[src/rtl/led_pkg.sv]
// ---------------------------------------------------------------------------
// led_pkg
// Shared definitions for the LED pattern generator: mode codes, the initial
// pattern loaded on entry to each mode, the BOUNCE direction type and the
// default timing parameters (tuned for a 50 MHz board clock).
// No ports; imported by led_pattern_gen and btn_debounce.
// ---------------------------------------------------------------------------
package led_pkg;

    // 4 Hz pattern step and 20 ms debounce window at 50 MHz
    localparam int DEFAULT_CLK_DIV = 12_500_000;
    localparam int DEFAULT_DB_CNT  = 1_000_000;

    typedef enum logic [1:0] {
        MODE_OFF    = 2'b00,
        MODE_CHASE  = 2'b01,
        MODE_BOUNCE = 2'b10,
        MODE_BLINK  = 2'b11
    } mode_t;

    // Right moves the lit LED toward led_9 (towards P[0])
    typedef enum logic {
        DIR_RIGHT = 1'b0,
        DIR_LEFT  = 1'b1
    } dir_t;

    localparam logic [4:0] INIT_OFF    = 5'b00000;
    localparam logic [4:0] INIT_CHASE  = 5'b10000;
    localparam logic [4:0] INIT_BOUNCE = 5'b10000;
    localparam logic [4:0] INIT_BLINK  = 5'b11111;

    function automatic mode_t next_mode(input mode_t cur);
        mode_t nxt;
        case (cur)
            MODE_OFF:    nxt = MODE_CHASE;
            MODE_CHASE:  nxt = MODE_BOUNCE;
            MODE_BOUNCE: nxt = MODE_BLINK;
            default:     nxt = MODE_OFF;
        endcase
        return nxt;
    endfunction

    function automatic logic [4:0] init_pattern(input mode_t m);
        logic [4:0] p;
        case (m)
            MODE_CHASE:  p = INIT_CHASE;
            MODE_BOUNCE: p = INIT_BOUNCE;
            MODE_BLINK:  p = INIT_BLINK;
            default:     p = INIT_OFF;
        endcase
        return p;
    endfunction

endpackage

[src/rtl/btn_debounce.sv]
// ---------------------------------------------------------------------------
// btn_debounce
// Synchronizes a raw, bouncing push button into the clock domain and filters
// it: the debounced level only follows the synchronized input after it has
// disagreed for DB_CNT consecutive cycles. Emits a one-cycle pulse on each
// accepted press (0->1 of the debounced level); releases give no pulse.
//
// Ports:
//   clk       in   system clock, rising edge
//   rst_n     in   asynchronous active-low reset
//   btn_raw   in   raw asynchronous button, active-high
//   btn_level out  debounced button level
//   btn_press out  one-cycle press pulse, registered
// ---------------------------------------------------------------------------
module btn_debounce
    import led_pkg::*;
#(
    parameter int DB_CNT = DEFAULT_DB_CNT
) (
    input  logic clk,
    input  logic rst_n,
    input  logic btn_raw,
    output logic btn_level,
    output logic btn_press
);

    localparam int              CNT_W    = (DB_CNT > 1) ? $clog2(DB_CNT) : 1;
    localparam logic [CNT_W-1:0] CNT_LAST = CNT_W'(DB_CNT - 1);

    logic             sync_0;
    logic             sync_1;
    logic [CNT_W-1:0] db_count;

    // db_count holds how many consecutive earlier cycles already disagreed,
    // so reaching CNT_LAST on another disagreeing cycle completes the window.
    always_ff @(posedge clk or negedge rst_n) begin
        if (!rst_n) begin
            sync_0    <= 1'b0;
            sync_1    <= 1'b0;
            db_count  <= '0;
            btn_level <= 1'b0;
            btn_press <= 1'b0;
        end else begin
            sync_0    <= btn_raw;
            sync_1    <= sync_0;
            btn_press <= 1'b0;
            if (sync_1 != btn_level) begin
                if (db_count == CNT_LAST) begin
                    btn_level <= sync_1;
                    btn_press <= sync_1;
                    db_count  <= '0;
                end else begin
                    db_count <= db_count + 1'b1;
                end
            end else begin
                db_count <= '0;
            end
        end
    end

endmodule

[src/rtl/led_pattern_gen.sv]
// ---------------------------------------------------------------------------
// led_pattern_gen
// Five-LED pattern generator. A debounced push button cycles the mode
// OFF -> CHASE -> BOUNCE -> BLINK -> OFF; a prescaler produces the pattern
// step tick while running. P[4] drives led_1, P[0] drives led_9.
//
// Ports:
//   clk                          in   system clock, rising edge
//   rst_n                        in   asynchronous active-low reset
//   btn                          in   raw bouncing mode button, active-high
//   sw_1                         in   run enable (1 = step, 0 = pause)
//   sw_3                         in   CHASE direction (0 = toward led_9)
//   sw_5                         in   blank all LEDs, sequence keeps going
//   led_1/3/5/7/9                out  registered LED drives, active-high
//   mode                         out  current mode code
// ---------------------------------------------------------------------------
module led_pattern_gen
    import led_pkg::*;
#(
    parameter int CLK_DIV = DEFAULT_CLK_DIV,
    parameter int DB_CNT  = DEFAULT_DB_CNT
) (
    input  logic       clk,
    input  logic       rst_n,
    input  logic       btn,
    input  logic       sw_1,
    input  logic       sw_3,
    input  logic       sw_5,
    output logic       led_1,
    output logic       led_3,
    output logic       led_5,
    output logic       led_7,
    output logic       led_9,
    output logic [1:0] mode
);

    localparam int                PRESC_W    = (CLK_DIV > 1) ? $clog2(CLK_DIV) : 1;
    localparam logic [PRESC_W-1:0] PRESC_LAST = PRESC_W'(CLK_DIV - 1);

    logic               btn_level_unused;
    logic               btn_press;
    mode_t              mode_q;
    dir_t               dir;
    dir_t               dir_next;
    logic [PRESC_W-1:0] presc;
    logic [4:0]         pattern;
    logic [4:0]         pattern_next;
    logic [4:0]         leds;
    logic               counting;
    logic               tick;

    btn_debounce #(
        .DB_CNT(DB_CNT)
    ) u_debounce (
        .clk      (clk),
        .rst_n    (rst_n),
        .btn_raw  (btn),
        .btn_level(btn_level_unused),
        .btn_press(btn_press)
    );

    assign counting = sw_1 && (mode_q != MODE_OFF);
    assign tick     = counting && (presc == PRESC_LAST);

    // Next pattern and BOUNCE direction. A press overrides a coincident tick.
    // BOUNCE flips direction on the step that lands on an end LED, so the
    // following tick already heads back and the pattern never wraps.
    always_comb begin
        pattern_next = pattern;
        dir_next     = dir;
        if (btn_press) begin
            pattern_next = init_pattern(next_mode(mode_q));
            dir_next     = DIR_RIGHT;
        end else if (tick) begin
            case (mode_q)
                MODE_CHASE: begin
                    if (sw_3)
                        pattern_next = {pattern[3:0], pattern[4]};
                    else
                        pattern_next = {pattern[0], pattern[4:1]};
                end
                MODE_BOUNCE: begin
                    if (dir == DIR_RIGHT) begin
                        pattern_next = pattern >> 1;
                        if (pattern[1])
                            dir_next = DIR_LEFT;
                    end else begin
                        pattern_next = pattern << 1;
                        if (pattern[3])
                            dir_next = DIR_RIGHT;
                    end
                end
                MODE_BLINK: pattern_next = ~pattern;
                default:    pattern_next = pattern;
            endcase
        end
    end

    // Mode FSM, prescaler, pattern and LED output registers
    always_ff @(posedge clk or negedge rst_n) begin
        if (!rst_n) begin
            mode_q  <= MODE_OFF;
            presc   <= '0;
            pattern <= INIT_OFF;
            dir     <= DIR_RIGHT;
            leds    <= '0;
        end else begin
            if (btn_press) begin
                mode_q <= next_mode(mode_q);
                presc  <= '0;
            end else if (counting) begin
                presc <= tick ? '0 : presc + 1'b1;
            end
            pattern <= pattern_next;
            dir     <= dir_next;
            leds    <= pattern_next & ~{5{sw_5}};
        end
    end

    assign {led_1, led_3, led_5, led_7, led_9} = leds;
    assign mode = mode_q;

endmodule

[config.mk]
export PLATFORM = asap7
export DESIGN_NAME = led_pattern_gen
export DESIGN_NICKNAME = d
export VERILOG_FILES = /design/src/rtl/led_pkg.sv /design/src/rtl/btn_debounce.sv /design/src/rtl/led_pattern_gen.sv
export SDC_FILE = /design/constraint.sdc
export NUM_CORES = 1
export LEC_CHECK = 0
export ABC_AREA = 1
export BUFFER_PORTS_ARGS = -buffer_cell BUFx4_ASAP7_75t_R
export CORE_UTILIZATION = 62
export CORNER = TC
export DETAILED_ROUTE_END_ITERATION = 12
export PLACE_DENSITY = 0.89
export SYNTH_ARGS = -nofsm -noshare
export SYNTH_HDL_FRONTEND = slang
export SYNTH_SLANG_ARGS = --single-unit
[constraint.sdc]
# times in ps, capacitances in fF
create_clock -name clk -period 370 [get_ports clk]
set_clock_uncertainty 20 [all_clocks]
set_input_delay 74 -clock clk [delete_from_list [all_inputs] [get_ports clk]]
set_output_delay 74 -clock clk [all_outputs]
set_load 2 [all_outputs]
[asap7_excerpts/config.mk]
# Excerpt of asap7/config.mk
# The design's config.mk overrides what is set with ?=.
export DONT_USE_CELLS          = *x1p*_ASAP7* *xp*_ASAP7*
export DONT_USE_CELLS          += SDF* ICG*
export PLACE_DENSITY ?= 0.60
export MIN_ROUTING_LAYER       ?= M2
export MIN_CLK_ROUTING_LAYER   ?= M4
export MAX_ROUTING_LAYER       ?= M7
[asap7_excerpts/tech.lef]
# Excerpt of asap7/lef/asap7_tech_1x_201209.lef
LAYER M1
  TYPE ROUTING ;
  DIRECTION VERTICAL ;
  PITCH 0.036 ;
  WIDTH 0.018 ;
END M1
LAYER M2
  TYPE ROUTING ;
  DIRECTION HORIZONTAL ;
  WIDTH 0.018 ;
  PITCH 0.045 0.036 ;
END M2
LAYER M3
  TYPE ROUTING ;
  DIRECTION VERTICAL ;
  PITCH 0.036 ;
  WIDTH 0.018 ;
END M3
LAYER M4
  TYPE ROUTING ;
  DIRECTION HORIZONTAL ;
  PITCH 0.048 ;
  WIDTH 0.024 ;
END M4
LAYER M5
  TYPE ROUTING ;
  DIRECTION VERTICAL ;
  PITCH 0.048 ;
  WIDTH 0.024 ;
END M5
LAYER M6
  TYPE ROUTING ;
  DIRECTION HORIZONTAL ;
  PITCH 0.064 ;
  WIDTH 0.032 ;
END M6
LAYER M7
  TYPE ROUTING ;
  DIRECTION VERTICAL ;
  PITCH 0.064 ;
  WIDTH 0.032 ;
  TYPE ROUTING ;
  DIRECTION VERTICAL ;
END M7
# Excerpt of asap7/lef/asap7sc7p5t_28_R_1x_220121a.lef
SITE asap7sc7p5t
  CLASS CORE ;
  SIZE 0.054 BY 0.270 ;
END asap7sc7p5t
[asap7_excerpts/setRC.tcl]
# Excerpt of asap7/setRC.tcl
# kohm/um and fF/um, for estimates until the routed wires are extracted.
set_layer_rc -layer M2 -resistance 4.62311E-02 -capacitance 1.84542E-01
set_layer_rc -layer M3 -resistance 3.63251E-02 -capacitance 1.53955E-01
set_layer_rc -layer M4 -resistance 2.03083E-02 -capacitance 1.89434E-01
set_layer_rc -layer M5 -resistance 1.93005E-02 -capacitance 1.71593E-01
set_layer_rc -layer M6 -resistance 1.18619E-02 -capacitance 1.76146E-01
set_layer_rc -layer M7 -resistance 1.25311E-02 -capacitance 1.47030E-01
set_wire_rc -signal -resistance 3.23151E-02 -capacitance 1.73323E-01
set_wire_rc -clock -resistance 5.13971E-02 -capacitance 1.44549E-01
[asap7_excerpts/cells.lib]
/* Parts of the Liberty data used for synthesis and timing (excerpt, values as in the source). It
   holds, for a selection of cell families, the type with the most instances after synthesis of the
   first run. Some cells of the worst setup path after synthesis of the first run are included. Some
   of that path's arcs have their delay table, in full. The other tables are samples, cut to their
   first index points. Units and nominal conditions, the same in each file, are given once.
   Everything else is left out. */
/* asap7/lib/NLDM/asap7sc7p5t_INVBUF_RVT_TT_nldm_220122.lib.gz */
library (asap7sc7p5t_INVBUF_RVT_TT_nldm_211120) {
  delay_model : table_lookup;
  capacitive_load_unit (1,ff);
  leakage_power_unit : "1pW";
  time_unit : "1ps";
  voltage_unit : "1V";
  input_threshold_pct_fall : 50;
  input_threshold_pct_rise : 50;
  nom_temperature : 25;
  nom_voltage : 0.7;
  output_threshold_pct_fall : 50;
  output_threshold_pct_rise : 50;
  slew_lower_threshold_pct_fall : 10;
  slew_lower_threshold_pct_rise : 10;
  slew_upper_threshold_pct_fall : 90;
  slew_upper_threshold_pct_rise : 90;
  operating_conditions (PVT_0P7V_25C) {
    process : 1;
    temperature : 25;
    voltage : 0.7;
  }
  cell (INVx1_ASAP7_75t_R) {
    area : 0.04374;
    leakage_power () {
      value : 51.1588;
    }
    pin (Y) {
      direction : output;
      function : "!A";
    }
    pin (A) {
      direction : input;
      capacitance : 0.619928;
    }
  }
}
/* asap7/lib/NLDM/asap7sc7p5t_OA_RVT_TT_nldm_211120.lib.gz */
library (asap7sc7p5t_OA_RVT_TT_nldm_211120) {
  lu_table_template (delay_template_7x7_x1) {
    variable_1 : input_net_transition;
    variable_2 : total_output_net_capacitance;
  }
  cell (OAI21x1_ASAP7_75t_R) {
    area : 0.11664;
    pin (Y) {
      direction : output;
      function : "(!A1 * !A2) + (!B)";
      timing () {
        related_pin : "A1";
        timing_sense : negative_unate;
        timing_type : combinational;
        cell_rise (delay_template_7x7_x1) {
          index_1 ("5, 10, 20, 40, 80, 160, 320");
          index_2 ("0.72, 1.44, 2.88, 5.76, 11.52, 23.04, 46.08");
          values ( \
            "10.3316, 13.1814, 18.8372, 30.0249, 52.3277, 96.8692, 185.869", \
            "11.8486, 14.727, 20.4185, 31.5702, 53.9106, 98.4307, 187.404", \
            "14.9952, 18.023, 23.7343, 34.8714, 57.1136, 101.681, 190.586", \
            "19.4931, 23.4895, 30.292, 41.7025, 63.7443, 108.134, 197.146", \
            "25.6414, 30.8957, 39.9554, 54.438, 77.4349, 121.961, 210.727", \
            "34.0132, 41.0289, 53.0984, 72.1754, 102.44, 149.52, 238.686", \
            "46.4748, 55.475, 71.1027, 96.6761, 136.315, 198.535, 293.891" \
          );
        }
      }
    }
    pin (A1) {
      direction : input;
      capacitance : 1.1124;
    }
    pin (A2) {
      direction : input;
      capacitance : 0.952497;
    }
    pin (B) {
      direction : input;
      capacitance : 1.25069;
    }
  }
}
/* asap7/lib/NLDM/asap7sc7p5t_SEQ_RVT_TT_nldm_220123.lib */
library (asap7sc7p5t_SEQ_RVT_TT_nldm_220123) {
  lu_table_template (delay_template_7x7) {
    variable_1 : input_net_transition;
    variable_2 : total_output_net_capacitance;
  }
  power_lut_template (passive_power_template_7x1) {
    variable_1 : input_transition_time;
  }
  cell (DFFASRHQNx1_ASAP7_75t_R) {
    area : 0.37908;
    leakage_power () {
      value : 288.555;
    }
    pin (QN) {
      direction : output;
      function : "IQN";
      timing () {
        related_pin : "CLK";
        timing_sense : non_unate;
        timing_type : rising_edge;
        cell_rise (delay_template_7x7) {
          index_1 ("5, 10, 20, 40, 80, 160, 320");
          index_2 ("0.72, 1.44, 2.88, 5.76, 11.52, 23.04, 46.08");
          values ( \
            "51.286, 56.4726, 65.0016, 79.1087, 103.387, 149.391, 240.437", \
            "53.0107, 58.1956, 66.7304, 80.8384, 105.117, 151.12, 242.151", \
            "56.3661, 61.5683, 70.0939, 84.197, 108.496, 154.343, 245.679", \
            "61.9452, 67.1315, 75.668, 89.7751, 114.05, 160.054, 251.087", \
            "69.8395, 75.034, 83.5705, 97.6775, 121.97, 167.944, 259.157", \
            "80.5917, 85.7686, 94.3048, 108.414, 132.658, 178.637, 269.669", \
            "94.6007, 99.7828, 108.309, 122.414, 146.703, 192.672, 283.54" \
          );
        }
      }
    }
    pin (CLK) {
      direction : input;
      capacitance : 0.462899;
      internal_power () {
        when : "(!D * !RESETN * !SETN * !QN)";
        rise_power (passive_power_template_7x1) {
          index_1 ("5, 10");
          values ( \
            "0.267014, 0.264108" \
          );
        }
      }
    }
    pin (D) {
      direction : input;
      capacitance : 0.561679;
    }
    pin (RESETN) {
      direction : input;
      capacitance : 0.73979;
    }
    pin (SETN) {
      direction : input;
      capacitance : 1.07945;
    }
    ff (IQN,IQNN) {
      clear : "!SETN";
      clocked_on : "CLK";
      next_state : "!D";
      preset : "!RESETN";
    }
  }
}
/* asap7/lib/NLDM/asap7sc7p5t_SIMPLE_RVT_TT_nldm_211120.lib.gz */
library (asap7sc7p5t_SIMPLE_RVT_TT_nldm_211120) {
  cell (AND3x1_ASAP7_75t_R) {
    area : 0.08748;
    leakage_power () {
      value : 100.76;
    }
    pin (Y) {
      direction : output;
      function : "(A * B * C)";
    }
    pin (A) {
      direction : input;
      capacitance : 0.589755;
    }
    pin (B) {
      direction : input;
      capacitance : 0.553015;
    }
    pin (C) {
      direction : input;
      capacitance : 0.55229;
    }
  }
  cell (NAND2x1_ASAP7_75t_R) {
    area : 0.08748;
    leakage_power () {
      value : 91.2355;
    }
    pin (Y) {
      direction : output;
      function : "(!A) + (!B)";
    }
    pin (A) {
      direction : input;
      capacitance : 0.990183;
    }
    pin (B) {
      direction : input;
      capacitance : 0.990331;
    }
  }
  cell (NOR2x1_ASAP7_75t_R) {
    area : 0.08748;
    leakage_power () {
      value : 82.0628;
    }
    pin (Y) {
      direction : output;
      function : "(!A * !B)";
    }
    pin (A) {
      direction : input;
      capacitance : 1.00136;
    }
    pin (B) {
      direction : input;
      capacitance : 1.01718;
    }
  }
}
# Yosys cells after proc, flatten, opt, wreduce, memory -nomap -nowiden
# Cells that the tools add are included.
[word_totals] mem_count=0 ram_bits=0 input_bits=6 latchBits=0 rom_bits=0 elab_cells=55 register_bits=61
[op_classes] n_mul=0 shifts=0 n_reduce_logical=10 bitwise=3 n_lt_le_gt_ge=0 addsub=2 div_mod_pow=0 n_eq_ne=9 muxes=21
[op_table] cell="$mux 24" count=3
[op_table] cell="$mux 20" count=2
[op_table] cell="$add 24x1->24 const B" count=1
[op_table] cell="$eq 24x24->1 const B" count=1
[op_table] cell="$add 20x1->20 const B" count=1
[op_table] cell="$eq 20x20->1 const B" count=1
[op_table] cell="$mux 5" count=4
[op_table] cell="$pmux 5 s3" count=1
[op_table] cell="$not 5->5" count=2
[op_table] cell="$pmux 5 s2" count=1
[op_table] cell="$eq 2x2->1 const B" count=4
[op_table] cell="$mux 1" count=8
[op_table] cell="$reduce_bool 2->1" count=4
[op_table] cell="$pmux 2 s3" count=1
[op_table] cell="$and 5x5->5" count=1
[op_table] cell="$eq 2x1->1 const B" count=2
[op_table] cell="$reduce_and 2->1" count=2
[op_table] cell="$logic_and 1x1->1" count=2
[op_table] cell="$logic_not 2->1" count=1
[op_table] cell="$mux 2" count=1
[op_table] cell="$reduce_or 2->1" count=1
[op_table] cell="$ne 1x1->1" count=1

# Longest topological paths before layout
# Gate-level depths: netlist of the first run.
[logic_depth] ltp_word=8 ltp_mapped=10

# By module
# From an unflattened synthesis of the first run, not the netlist that was laid out.
[unflattened] hier_cells=490 area_unflattened_um2=63.438
[by_module_without_submodules] module="led_pattern_gen" cells_each=336 area_per_inst_um2=42.034 instances=1
[by_module_without_submodules] module="btn_debounce" cells_each=154 area_per_inst_um2=21.403 instances=1

# Least setup slack after synthesis of the first run
# OpenSTA, ideal clock, no wires.
[synth_path] path_kind="flip-flop to flip-flop" start="register presc[0]" end="register presc[23]" required_ps=323.4 setup_slack_ps=75.9 path_stages_with_launch=9 arrival_time_ps=247.5 setup_ps=26.6 cell_sequence="DFFASRHQNx1 > NOR2x2 > NAND2x2 > NOR2x2 > NAND2x2 > NOR2x2 > NOR2x2 > NAND2x2 > OAI21x1"
[synth_between] elab_chain_len=5
[synth_rtl] item="start: declaration" line_no="led_pattern_gen.sv:45" text="logic [PRESC_W-1:0] presc;"
[synth_rtl] item="start signal: assignment" line_no="led_pattern_gen.sv:112" text="presc <= tick ? '0 : presc + 1'b1;"
[synth_rtl] item="parallel branches: the longest is 2 deep, another holds $add 24x1->24"
[synth_rtl] item="$mux 24 (*)" line_no="led_pattern_gen.sv:112"
[synth_rtl] item="$mux 24 (*)" line_no="led_pattern_gen.sv:111" text="end else if (counting) begin"
[synth_rtl] item="$mux 24 (*)" line_no="led_pattern_gen.sv:108" text="if (btn_press) begin"
# Every way passes the cells marked *. The select of a mux whose other input is x is not followed.
# A chain may end at the register's enable or synchronous reset.

# Worst setup path after layout of the first run
[layout_path] start="register mode_q[1], in the netlist mode[1]" end="register presc[16]"
[layout_between] elab_chain_len=6
[layout_rtl] item="start: declaration" line_no="led_pattern_gen.sv:42" text="mode_t mode_q;"
[layout_rtl] item="start signal: assignment" line_no="led_pattern_gen.sv:109" text="mode_q <= next_mode(mode_q);"
[layout_rtl] item="$reduce_bool 2->1 (*)" line_no="led_pattern_gen.sv:62" text="assign counting = sw_1 && (mode_q != MODE_OFF);"
[layout_rtl] item="$logic_and 1x1->1 (*)" line_no="led_pattern_gen.sv:62"
[layout_rtl] item="$logic_and 1x1->1" line_no="led_pattern_gen.sv:63" text="assign tick = counting && (presc == PRESC_LAST);"
[layout_rtl] item="$mux 24" line_no="led_pattern_gen.sv:112"
[layout_rtl] item="$mux 24" line_no="led_pattern_gen.sv:111"
[layout_rtl] item="$mux 24" line_no="led_pattern_gen.sv:108"
# Mark *: on every way between the ends. The rest lies on a longest branch, timed or not. The select of a mux whose other input is x is not followed.

# The excerpt's cells in the synthesized netlist of the first run
[synth_cell_usage] cell="NAND2x1" count=70 total_area_um2=6.124
[synth_cell_usage] cell="DFFASRHQNx1" count=61 total_area_um2=23.124
[synth_cell_usage] cell="NOR2x1" count=59 total_area_um2=5.161
[synth_cell_usage] cell="INVx1" count=40 total_area_um2=1.750
[synth_cell_usage] cell="AND3x1" count=27 total_area_um2=2.362
[synth_cell_usage] cell="OAI21x1" count=18 total_area_um2=2.100
[synth_cell_usage] cell="other types (25)" count=142 total_area_um2=16.067
[synth_cell_usage] cell="all cells" count=417 total_area_um2=56.687

# Cell delays on the worst setup path before layout of the first run
# OpenSTA, ideal clock, no wires.
[synth_launch] path_kind="flip-flop to flip-flop" launch_clock_arrival_ps=0.0
[synth_arcs] cell="DFFASRHQNx1" pins="CLK -> QN" edge_in_out="rise -> rise" input_transition_ps=0.0 load_cap_fF=3.58 arc_delay_ps=66.7 t_out_ps=66.7
[synth_arcs] cell="NOR2x2" pins="B -> Y" edge_in_out="rise -> fall" input_transition_ps=45.2 load_cap_fF=5.86 arc_delay_ps=27.7 t_out_ps=94.4
[synth_arcs] cell="NAND2x2" pins="A -> Y" edge_in_out="fall -> rise" input_transition_ps=31.0 load_cap_fF=5.78 arc_delay_ps=28.7 t_out_ps=123.1
[synth_arcs] cell="NOR2x2" pins="B -> Y" edge_in_out="rise -> fall" input_transition_ps=35.6 load_cap_fF=3.39 arc_delay_ps=19.8 t_out_ps=142.9
[synth_arcs] cell="NAND2x2" pins="A -> Y" edge_in_out="fall -> rise" input_transition_ps=27.4 load_cap_fF=1.86 arc_delay_ps=18.7 t_out_ps=161.6
[synth_arcs] cell="NOR2x2" pins="A -> Y" edge_in_out="rise -> fall" input_transition_ps=19.3 load_cap_fF=8.42 arc_delay_ps=25.4 t_out_ps=187.0
[synth_arcs] cell="NOR2x2" pins="B -> Y" edge_in_out="fall -> rise" input_transition_ps=34.8 load_cap_fF=4.21 arc_delay_ps=22.6 t_out_ps=209.6
[synth_arcs] cell="NAND2x2" pins="B -> Y" edge_in_out="rise -> fall" input_transition_ps=28.7 load_cap_fF=6.81 arc_delay_ps=21.9 t_out_ps=231.4
[synth_arcs] cell="OAI21x1" pins="A1 -> Y" edge_in_out="fall -> rise" input_transition_ps=28.3 load_cap_fF=0.56 arc_delay_ps=16.1 t_out_ps=247.5
[synth_capture] arrival_time_ps=247.5 required_ps=323.4 setup_slack_ps=75.9

==> run summary, run 1 <==
The run finished with clean final reports. The reg-to-reg startpoint is mode[1]. The reported leakage power came out at 0.04569 uW.

After synthesis, the most frequently instantiated cells are NAND2x1_ASAP7_75t_R (70), DFFASRHQNx1_ASAP7_75t_R (61), NOR2x1_ASAP7_75t_R (59). The largest single stage delay on the critical path is 96 ps. The sequential element share of the synthesized area is 0.4079. The row count is 35. The layout has 464 filler cells. The final net count came out at 507. The antenna diode count came out at 0. Buffers inserted during clock tree synthesis total 9.

The library cell appearing most often on the critical path is NOR2x1_ASAP7_75t_R. The via count of the first global-routing pass came to 3516. The worst supply voltage drop on vdd is 0.002539 V. On the critical path, the stage with the largest delay is an instance of DFFASRHQNx1_ASAP7_75t_R.

After layout, the design draws a total of 286.1 uW. The worst hold path belongs to the class in2async. The die footprint is 133.7 um^2. Synthesis produced 417 cells. The core outline area came out at 89.81 um^2.

Setup violations remaining at the end of the flow were counted as 0. The wire length of the first global-routing pass is 1597 um. The number of remaining DRC errors came out at 0. Summed over all instances, the cell type with the most area after synthesis is DFFASRHQNx1_ASAP7_75t_R.

During placement, the flow inserted port buffers numbering 12. The signal on the critical path passes through AND2x4 > NOR2x2 > NOR2x1 > BUFx3 > OR3x1 > AND2x2 > NOR2x1. In this run the vertical extent of the chip is 11.56 um. The clock sink count is 61. Compared with the post-synthesis result, the final layout area differs by 12.78%. During I/O placement, the number of pins put on the boundary was 13.

The count of maximum capacitance violations came out at 0. The max-slew violation count is 0. The netlist area before placement is 56.69 um^2. The per-cell routed wire length came out at 1.639 um. For this run, the number of Yosys warnings is 1. The starting density of the core is 0.6312. The synthesized area divided by synthesized cell count is 0.1359 um^2. After synthesis, the netlist uses 31 different library cells.

In this run the tightest slew margin relative to its limit is 0.4838. The share of synthesized flip-flops with an asynchronous set or reset is 1.000. The clock insertion delay at the later pin of the skew report is 66 ps. The final routed wirelength across all metal layers came out at 944 um. The setup fix buffers added after clock tree synthesis came out at 0.

The largest fanout on the critical path came out at 12. The critical path data arrival time came out at 364 ps. Measured on the finished design, the core utilization comes to 0.7119. The multi-input gate area in the final layout is 30.66 um^2. Summed over all nets, the half-perimeter wirelength after detailed placement is 732.5 um. The endpoint type of the worst setup path is a register. The post-route fraction of the period consumed by the critical path came out at 0.9087. Setup repair after global routing left no endpoint under its margin. The portion of synthesized cell area occupied by the leading cell type is 0.4079.

The number of storage elements in the synthesis netlist is 61. The slew of the pin with the lowest slew margin came out at 165.2 ps. The starting DRC count in detailed routing came out at 114.

Sorting the synthesized cells by area gives the leading types as DFFASRHQNx1_ASAP7_75t_R (41%), NAND2x1_ASAP7_75t_R (11%), NOR2x1_ASAP7_75t_R (9.1%). The worst register-to-register path has a depth of 7. The standard cell area after detailed placement came out at 62.33 um^2.

The final period demand of the worst path came out at 336.2 ps. The remaining antenna violation count after routing is 0. For this run, the detailed router's first-pass iteration total came to 3. For this run, the top clock speed supported by timing is 2.974 GHz. The overall global routing resource usage came out at 0.09013.

The power density over the cells came out at 4475 nW/um^2. The total area of sequential cells came out at 23.12 um^2. The final RePlAce weighted congestion is 0.5713.

In this run the critical register-to-register path is captured at presc[16]. TritonCTS built the clock tree. The summed negative setup slack over all endpoints is 0 ps. The maximum count of clock buffers along a single path is 2.

The final-report hold violation count came out at 0. The clock slew seen by the registers of the worst setup and hold paths came out at 39 ps. In the synthesized netlist the dominant register cell turns out to be DFFASRHQNx1_ASAP7_75t_R. The post-cts repair resize count is 0. The most common cell in the synthesized netlist is NAND2x1_ASAP7_75t_R.

The worst path required time is 398 ps. The number of vias per cell after detailed routing came out at 6.481. For this run the aggregate overflow at the end of global routing stands at 0. The type of the worst setup path is reg2reg. The number of levels in the clock H-tree is 3.

The worst-case register-to-register setup slack came out at 34 ps. STA classifies the critical path startpoint as a register. The share of final-layout standard cells stronger than drive strength 1 is 0.1779. The cell at the root of the clock tree is BUFx2_ASAP7_75t_R. The final design area excluding fillers came out at 63.93 um^2. The die is 11.56 um wide. The routed layout has 3733 vias. Entering global routing, the biggest net connects 62 pins.
-- layer usage --
metal,global-route usage,wire [um],vias up,share of wire
M3,0.1864,491,200,0.52
M4,0.01992,79,27,0.084
M6,0,0,0,0
M1,-,-,1454,-
M5,0.02278,21,0,0.022
M2,0.2114,351,2052,0.37
M7,0,0,-,0
-- cell families (layout without fill, tap and decap cells) --
| group | after synthesis | after routing | share of synthesized area |
|---|---|---|---|
| and+or+nand+nor | 218 | 218 | 0.3606 |
| AOI/OAI and AO/OA | 73 | 73 | 0.1492 |
| DFF | 61 | 61 | 0.4079 |
| buffers and inverters | 53 | 82 | 0.05041 |
| xor gates and xnor gates | 11 | 11 | 0.03112 |
| other | 1 | 61 | 0.0007716 |
-- cell type report --
| type | instances | area share |
|---|---|---|
| inverter | 44 | 0.03124 |
| multi-input combinational | 302 | 0.4796 |
| tap | 70 | 0.03193 |
| sequential | 61 | 0.3617 |
| clock buffer | 9 | 0.01026 |
| tie | 61 | 0.04173 |
| clock inverter | 7 | 0.01140 |
| timing repair buffer | 22 | 0.03216 |
-- state kept, by name, summed over array words and instances (netlist names) --
| signal | cells |
|---|---|
| mode | 2 |
| u_debounce.btn_level | 1 |
| leds | 5 |
| dir | 1 |
| u_debounce.sync_0 | 1 |
| pattern | 5 |
| u_debounce.sync_1 | 1 |
| u_debounce.db_count | 20 |
| u_debounce.btn_press | 1 |
| presc | 24 |
-- worst max path at each step --
stage | startpoint | to | slack (ps)
3_5_place_dp | sw_1 | presc[23] | 38
4_1_cts | mode[1] | presc[16] | 34
2_1_floorplan | presc[0] | presc[23] | 76
5_1_grt | mode[1] | presc[16] | 22
6_report | mode[1] | presc[16] | 34
3_3_place_gp | sw_1 | presc[23] | 42
-- what timing repair did --
| action | CTS | global route |
|---|---|---|
| hold buffers | 2 | 1 |
| endpoints found under the setup margin | 0 | 0 |
| hold endpoints to repair | 4 | 1 |
-- metrics by stage --
step | setup slack [ps] | instances | hold slack (ps)
floorplan | 75.91 | 477 | 26.63
global placement | 41.75 | 557 | 27.06
detailed placement | 37.64 | 557 | 28.11
CTS | 33.73 | 575 | 4.501
global route | 21.80 | 576 | 0.9271
finish | 33.77 | 576 | 1.128
-- cells in the final DEF, fill, tap and decap left out, types with 3 or more instances in the layout --
cell type,instances
INVx6_ASAP7_75t_R,3
NOR2x2_ASAP7_75t_R,6
AND2x2_ASAP7_75t_R,18
OAI21x1_ASAP7_75t_R,18
INVx2_ASAP7_75t_R,3
NOR2x1_ASAP7_75t_R,59
DFFASRHQNx1_ASAP7_75t_R,61
TIEHIx1_ASAP7_75t_R,61
AND4x1_ASAP7_75t_R,5
BUFx2_ASAP7_75t_R,12
OA21x2_ASAP7_75t_R,4
BUFx3_ASAP7_75t_R,7
INVx1_ASAP7_75t_R,40
AO21x1_ASAP7_75t_R,19
BUFx4_ASAP7_75t_R,12
NAND2x2_ASAP7_75t_R,4
OR3x1_ASAP7_75t_R,17
INVx5_ASAP7_75t_R,3
NAND2x1_ASAP7_75t_R,70
NAND3x1_ASAP7_75t_R,6
AOI211x1_ASAP7_75t_R,9
XOR2x2_ASAP7_75t_R,9
AND3x1_ASAP7_75t_R,27
AOI21x1_ASAP7_75t_R,21
-- where the power goes --
| part | leakage, uW | switching, uW | internal (uW) | total [uW] |
|---|---|---|---|---|
| Sequential | 0.00997 | 3.42 | 132 | 135 |
| Clock | 0.00153 | 87.0 | 36.5 | 124 |
| Combinational | 0.0342 | 18.1 | 9.36 | 27.5 |
| Total | 0.0457 | 109 | 177 | 286 |
-- critical path, delay by kind of cell (launching register included) --
kind	cells	cell delay (ps)
simple gates	6	165
buf+inv	1	34
flops	1	96
No activity file was read; power rests on OpenSTA's default activity.
==> inputs of run 2 (changes only) <==
--- a/config.mk
+++ b/config.mk
@@ -5,7 +5,6 @@
 export SDC_FILE = /design/constraint.sdc
 export NUM_CORES = 1
 export LEC_CHECK = 0
-export ABC_AREA = 1
 export BUFFER_PORTS_ARGS = -buffer_cell BUFx4_ASAP7_75t_R
 export CORE_UTILIZATION = 62
 export CORNER = TC
==> run summary, run 2 <==
Run status: finished, violations left (was completed). The checks that failed: negative hold slack. The via count of the first global-routing pass was 3449 (was 3516). The endpoint type of the worst setup path is a register (unchanged). The total vias in the final route is 3637 (was 3733). The slew of the pin with the lowest slew margin is 188.4 ps (was 165.2 ps). The TritonCTS clock tree is built (unchanged). Ranking of synthesized cells by instance count: DFFASRHQNx1_ASAP7_75t_R (61), INVx1_ASAP7_75t_R (32), NAND2x1_ASAP7_75t_R (26) (was NAND2x1_ASAP7_75t_R (70), DFFASRHQNx1_ASAP7_75t_R (61), NOR2x1_ASAP7_75t_R (59)). The clock sink count was 61 (unchanged). The sequential group share of total power is 0.458 (was 0.472). The wire length of the first global-routing pass is 1546 um (was 1597 um).

The netlist area before placement is 50.91 um^2 (was 56.69 um^2). The portion of synthesized cell area occupied by the leading cell type came out at 0.4542 (was 0.4079). The largest fanout on the critical path came out at 6 (was 12).

The register with the highest flop count is presc (unchanged). The count of maximum capacitance violations is 0 (unchanged). The number of buffers added by the clock tree synthesis step is 9 (unchanged). RSZ-0062 raised after global routing: no (unchanged).

The overall global routing resource usage is 0.09624 (was 0.09013). The number of vias per cell after detailed routing came to 7.188 (was 6.481). The core outline area is 80.35 um^2 (was 89.81 um^2). The combinational share of power came out at 0.063 (was 0.096). The layout filler cell count is 421 (was 464). The most common cell in the synthesized netlist is DFFASRHQNx1_ASAP7_75t_R (was NAND2x1_ASAP7_75t_R). The cell at the root of the clock tree is BUFx2_ASAP7_75t_R (unchanged). The critical path data arrival time came out at 369 ps (was 364 ps). The yosys synthesis warning count is 1 (unchanged).

The total of hold buffers inserted after clock tree synthesis was 1 (was 2). The pin count of the biggest net entering global routing is 62 (unchanged). The summed negative setup slack over all endpoints is 0 ps (unchanged).

Regs by FF count: presc x24, u_debounce.db_count x20 (unchanged). Leading cell types in the layout, fill and taps excluded: DFFASRHQNx1_ASAP7_75t_R (61), TIEHIx1_ASAP7_75t_R (61), INVx1_ASAP7_75t_R (32), NAND2x1_ASAP7_75t_R (26), AND3x1_ASAP7_75t_R (25) (was NAND2x1_ASAP7_75t_R (70), DFFASRHQNx1_ASAP7_75t_R (61), TIEHIx1_ASAP7_75t_R (61), NOR2x1_ASAP7_75t_R (59), INVx1_ASAP7_75t_R (40)). The max-slew violation count was 0 (unchanged). The final-report hold violation count came to 1 (was 0). The reported leakage power came to 0.04455 uW (was 0.04569 uW). The fraction of power spent switching nets was 0.3898 (was 0.3795). The M2 track demand over resource is 0.2052 (was 0.2114). The most utilized layer in the global route result is M3 (was M2). The row count was 33 (was 35). The total setup violations reported at the end of the flow came out at 0 (unchanged). The number of levels in the clock H-tree came out at 3 (unchanged). The number of storage elements in the synthesis netlist was 61 (unchanged). The aggregate global routing overflow is 0 (unchanged).

The worst hold path class is in2async (unchanged). The kind of launch point of the worst setup path is a register (unchanged). The post-route fraction of the period consumed by the critical path came to 0.9322 (was 0.9087). The multi-input gate area in the final layout is 25.14 um^2 (was 30.66 um^2). The net switching power came out at 94.15 uW (was 108.6 uW). The count of different cell masters after synthesis is 35 (was 31).

The share of final-layout standard cells stronger than drive strength 1 came out at 0.2864 (was 0.1779). The worst hold-check slack was -0.7491 ps (was 1.128 ps). The maximum count of clock buffers along a single path is 2 (unchanged). The M3 usage in global routing came out at 0.2078 (was 0.1864). The boundary pin count is 13 (unchanged). Top cells by area in the synthesized netlist: DFFASRHQNx1_ASAP7_75t_R (45%), NAND2x1_ASAP7_75t_R (4.5%), AND3x1_ASAP7_75t_R (4.3%) (was DFFASRHQNx1_ASAP7_75t_R (41%), NAND2x1_ASAP7_75t_R (11%), NOR2x1_ASAP7_75t_R (9.1%)). The power density over the cells is 4133 nW/um^2 (was 4475 nW/um^2).

The synthesized area divided by synthesized cell count is 0.1467 um^2 (was 0.1359 um^2). The final RePlAce weighted congestion came out at 0.5710 (was 0.5713). The die height is 11.06 um (was 11.56 um). The final routed wirelength across all metal layers came out at 887 um (was 944 um). The starting density of the core is 0.6336 (was 0.6312).

The most common flop cell mapped by yosys was DFFASRHQNx1_ASAP7_75t_R (unchanged). The setup fix buffers added after clock tree synthesis is 0 (unchanged). The clock slew seen by the registers of the worst setup and hold paths came out at 33 ps (was 39 ps). The clock insertion delay at the later pin of the skew report is 66 ps (about the same).

The worst supply voltage drop on vdd came out at 0.001471 V (was 0.002539 V). The internal cell power came to 147.3 uW (was 177.5 uW). The cell taking the most area after synthesis is DFFASRHQNx1_ASAP7_75t_R (unchanged). The die footprint was 122.3 um^2 (was 133.7 um^2). The starting DRC count in detailed routing is 121 (was 114).

The worst setup timing slack at the placement stage is 29.03 ps (was 37.64 ps). The final period demand of the worst path was 344.9 ps (was 336.2 ps). The count of input and output buffers was 12 (unchanged). The total area of sequential cells came out at 23.12 um^2 (unchanged). The headroom to the max-slew limit is 0.4112 (was 0.4838).

The width of the die is 11.06 um (was 11.56 um). The remaining antenna violation count after routing is 0 (unchanged). The placed wire-length estimate came out at 647.2 um (was 732.5 um). The final net count was 441 (was 507). The worst path required time is 395 ps (was 398 ps). The maximum clock frequency is 2.899 GHz (was 2.974 GHz). The clock power share is 0.479 (was 0.432).

The number of flip-flops under the largest register name was 24 (unchanged). The synthesis-to-layout area growth came out at 14.78% (was 12.78%). The per-cell routed wire length came out at 1.753 um (was 1.639 um). The M4 usage in global routing is 0.02858 (was 0.01992). The share of synthesized flip-flops with an asynchronous set or reset came out at 1.000 (unchanged). The type of the worst setup path is reg2reg (unchanged). The number of remaining DRC errors was 0 (unchanged).

The antenna diode count is 0 (unchanged). The synthesized instance count is 347 (was 417). The final setup slack of the worst path is 25.08 ps (was 33.77 ps). The post-cts repair resize count is 0 (unchanged). The sequential element share of the synthesized area is 0.4542 (was 0.4079). The first-pass detailed-route iteration total is 4 (was 3).
run 2: cell families (layout without fill, tap and decap cells):
kind of cell / count (synthesis) / after routing / share of synthesized area
buffers and inverters: 46 / 79 / 0.05126
AO/OA/AOI/OAI: 57 / 57 / 0.1406
flip-flops: 61 / 61 / 0.4542
other: 1 / 61 / 0.0008591
AND/OR/NAND/NOR: 171 / 171 / 0.3184
XOR/XNOR: 11 / 11 / 0.03465
run 2: final cells by class:
cell class	instances	area share
clock inverters	7	0.01048
tie cells	61	0.04566
inverters	32	0.02395
well taps	66	0.03293
repair buffers	31	0.04990
flip-flops and latches	61	0.3957
multi-input cells	239	0.4301
clock buffers	9	0.01123
run 2: worst max-delay path, cell delays in order, from the launching register on:
cell and delay, ps:
DFFASRHQNx1_ASAP7_75t_R 76, OR5x1_ASAP7_75t_R 54, OR3x1_ASAP7_75t_R 47, OR4x2_ASAP7_75t_R 58
OR5x1_ASAP7_75t_R 54, AOI22x1_ASAP7_75t_R 16
run 2: power by group through the flow:
| stage | clock, uW | combinational [uW] | sequential (uW) |
|---|---|---|---|
| 2_1_floorplan | 0 | 8.42 | 115 |
| 3_3_place_gp | 0 | 14.6 | 115 |
| 3_5_place_dp | 0 | 14.6 | 115 |
| 4_1_cts | 116 | 14.8 | 111 |
| 5_1_grt | 123 | 16.4 | 111 |
| 6_report | 116 | 15.2 | 111 |
run 2: layer usage:
| metal | wire length (um) | vias up |
|---|---|---|
| M1 | - | 1355 |
| M2 | 300 | 2009 |
| M3 | 478 | 250 |
| M4 | 87 | 23 |
| M5 | 20 | 0 |
| M6 | 0 | 0 |
| M7 | 0 | - |
run 2: metrics by stage:
step / utilization / area, um^2 / power (uW) / cells / hold WS, ps
3_3_place_gp: 0.7097 / 57.02 / 129.3 / 488 / 27.28
3_5_place_dp: 0.7097 / 57.02 / 129.4 / 488 / 29.32
4_1_cts: 0.7264 / 58.36 / 241.2 / 505 / 5.561
5_1_grt: 0.7273 / 58.44 / 250.1 / 506 / 9.906
6_report: 0.7273 / 58.44 / 241.5 / 506 / -0.7491
2_1_floorplan: - / 53.54 / 123.3 / 407 / 26.63
run 2: final timing paths:
check,startpoint,endpoint,slack [ps],cells after the start
max,presc[3],presc[20],25,5
min,rst_n,u_debounce.db_count[2],-0.7,1
max reg2reg,presc[3],presc[20],25,5
min reg2reg,u_debounce.sync_0,u_debounce.sync_1,27,1
max in group asynchronous,rst_n,presc[11],270,1
min in group clk,sw_5,leds[4],21,4
==> inputs of run 3 (changes only) <==
--- a/config.mk
+++ b/config.mk
@@ -6,6 +6,7 @@
 export NUM_CORES = 1
 export LEC_CHECK = 0
 export BUFFER_PORTS_ARGS = -buffer_cell BUFx4_ASAP7_75t_R
+export CORE_MARGIN = 0.5
 export CORE_UTILIZATION = 62
 export CORNER = TC
 export DETAILED_ROUTE_END_ITERATION = 12
==> run summary, run 3 (synthesis gave the netlist of run 2 again) <==
The placed wire-length estimate came out at 635 um (was 647.2 um). The post-cts repair resize count is 0 (unchanged). The clock slew seen by the registers of the worst setup and hold paths is 37 ps (was 33 ps). The die height was 10.06 um (was 11.06 um). The number of flip-flops under the largest register name came out at 24 (unchanged).

The worst hold path class is in2reg (was in2async). The antenna diode count is 0 (unchanged). The boundary pin count is 13 (unchanged). The final-report hold violation count came out at 0 (was 1). The count of placed standard cells including taps was 484 (was 488). The setup fix buffers added after clock tree synthesis came out at 0 (unchanged). The worst path required time is 393 ps (was 395 ps).

The synthesis-to-layout area growth came out at 14.49% (was 14.78%). The maximum count of clock buffers along a single path is 2 (unchanged). The internal cell power is 156.9 uW (was 147.3 uW). The worst-case register-to-register setup slack is 28 ps (was 25 ps). The final non-filler cell total is 501 (was 506).

The number of buffers added by the clock tree synthesis step is 9 (unchanged). The aggregate global routing overflow is 0 (unchanged). The layout filler cell count was 389 (was 421). The starting DRC count in detailed routing is 94 (was 121). The row count came out at 33 (unchanged). The slew of the pin with the lowest slew margin came out at 149.9 ps (was 188.4 ps). The headroom to the max-slew limit was 0.5315 (was 0.4112). The total of hold buffers inserted after clock tree synthesis came out at 1 (unchanged). The combinational share of power is 0.058 (was 0.063). The summed negative setup slack over all endpoints is 0 ps (unchanged). The count of maximum capacitance violations came to 0 (unchanged). The register with the highest flop count is presc (unchanged). The final RePlAce weighted congestion is 0.5699 (was 0.5710). The starting density of the core came out at 0.6336 (unchanged). The max-slew violation count came to 0 (unchanged).

The wire length of the first global-routing pass is 1480 um (was 1546 um). The endpoint type of the worst setup path is a register (unchanged). The worst setup timing slack at the placement stage is 30.85 ps (was 29.03 ps). The number of remaining DRC errors was 0 (unchanged). The final period demand of the worst path is 342.4 ps (was 344.9 ps). The worst supply voltage drop on vdd came out at 0.001496 V (was 0.001471 V). The sequential group share of total power is 0.446 (was 0.458). RSZ-0062 raised after global routing: no (unchanged). The final total power is 248.8 uW (was 241.5 uW).

The clock power share came out at 0.496 (was 0.479). Regs by FF count: presc x24, u_debounce.db_count x20 (unchanged). The clock sink count came out at 61 (unchanged). The type of the worst setup path is reg2reg (unchanged). The width of the die is 10.06 um (was 11.06 um).

The maximum clock frequency was 2.921 GHz (was 2.899 GHz). The TritonCTS clock tree was built (unchanged). Leading cell types in the layout, fill and taps excluded: DFFASRHQNx1_ASAP7_75t_R (61), TIEHIx1_ASAP7_75t_R (61), INVx1_ASAP7_75t_R (32), NAND2x1_ASAP7_75t_R (26), AND3x1_ASAP7_75t_R (25) (unchanged). The first-pass detailed-route iteration total is 4 (unchanged). The per-cell routed wire length came out at 1.737 um (was 1.753 um). The cell at the root of the clock tree was BUFx2_ASAP7_75t_R (unchanged). The number of levels in the clock H-tree is 3 (unchanged). The fraction of power spent switching nets came out at 0.3690 (was 0.3898). The clock insertion delay at the later pin of the skew report is 65 ps (was 66 ps). The number of vias per cell after detailed routing is 7.311 (was 7.188). The total setup violations reported at the end of the flow came to 0 (unchanged).

The total vias in the final route came to 3663 (was 3637). The overall global routing resource usage came to 0.1137 (was 0.09624). The pin count of the biggest net entering global routing came out at 62 (unchanged). Run status: completed (was finished, violations left). The final routed wirelength across all metal layers is 870 um (was 887 um). The critical path data arrival time was 365 ps (was 369 ps). The die footprint is 101.2 um^2 (was 122.3 um^2).

The via count of the first global-routing pass came to 3313 (was 3449). The core outline area came out at 80.35 um^2 (unchanged). The net switching power came out at 91.80 uW (was 94.15 uW). The largest fanout on the critical path came out at 6 (unchanged). The utilization after layout came out at 0.7255 (was 0.7273). The count of input and output buffers came out at 12 (unchanged). The reported leakage power is 0.04375 uW (was 0.04455 uW). The post-route fraction of the period consumed by the critical path is 0.9253 (was 0.9322). The final net count came out at 436 (was 441). The share of final-layout standard cells stronger than drive strength 1 is 0.2782 (was 0.2864).

The kind of launch point of the worst setup path is a register (unchanged). The final setup slack of the worst path came out at 27.62 ps (was 25.08 ps). The remaining antenna violation count after routing came out at 0 (unchanged). The power density over the cells was 4267 nW/um^2 (was 4133 nW/um^2).
## run 3: cell count changes in the layout (fill, tap and decap cells not counted)
cell | previous run | this run
BUFx3_ASAP7_75t_R | 16 | 13
INVx6_ASAP7_75t_R | 1 | 0
BUFx2_ASAP7_75t_R | 11 | 10
INVx5_ASAP7_75t_R | 1 | 0
BUFx10_ASAP7_75t_R | 0 | 1
INVx4_ASAP7_75t_R | 2 | 4
CKINVDCx5p33_ASAP7_75t_R | 0 | 1
BUFx6f_ASAP7_75t_R | 1 | 0
INVx3_ASAP7_75t_R | 3 | 1
## run 3: final timing paths
kind,from,to,cells past startpoint
min in group asynchronous,rst_n,u_debounce.db_count[10],1
worst min register to register,u_debounce.sync_0,u_debounce.sync_1,1
worst max register to register,presc[3],presc[20],5
worst min-delay path,btn,u_debounce.sync_0,2
max in group asynchronous,rst_n,presc[20],1
worst max-delay path,presc[3],presc[20],5
## run 3: per-layer routing
| metal | wire [um] | vias up | track usage |
|---|---|---|---|
| M1 | - | 1345 | - |
| M2 | 296 | 2027 | 0.2512 |
| M3 | 477 | 266 | 0.2557 |
| M4 | 81 | 25 | 0.01707 |
| M5 | 15 | 0 | 0.02868 |
| M6 | 0 | 0 | 0 |
| M7 | 0 | - | 0 |
## run 3: critical path, cell delays in order (launching register included)
cell and delay, ps:
DFFASRHQNx1_ASAP7_75t_R 77, OR5x1_ASAP7_75t_R 53, OR3x1_ASAP7_75t_R 46, OR4x2_ASAP7_75t_R 57, OR5x1_ASAP7_75t_R 53, AOI22x1_ASAP7_75t_R 16
## run 3: per-stage QoR
step / area, um^2 / hold WS, ps
global route: 58.29 / 2.719
CTS: 58.29 / 6.831
floorplan: 53.54 / 26.63
finish: 58.29 / 6.928
detailed placement: 56.61 / 27.77
global placement: 56.61 / 27.02
## run 3: layout make-up
cell class                 instances  area, um^2  share of cell area
tap                               66       1.925             0.03302
timing repair buffer              26       2.435             0.04177
clock inverter                     6      0.7436             0.01276
clock buffer                      10      0.8602             0.01476
sequential                        61       23.12              0.3967
inverter                          32       1.400             0.02401
multi-input combinational        239       25.14              0.4312
tie                               61       2.668             0.04577
## run 3: power by group through the flow
stage | Combinational (uW) | Clock, uW | Sequential (uW)
detailed placement | 14.1 | 0 | 115
floorplan | 8.42 | 0 | 115
finish | 14.5 | 123 | 111
global route | 15.6 | 130 | 111
CTS | 14.3 | 124 | 111
global placement | 14.0 | 0 | 115
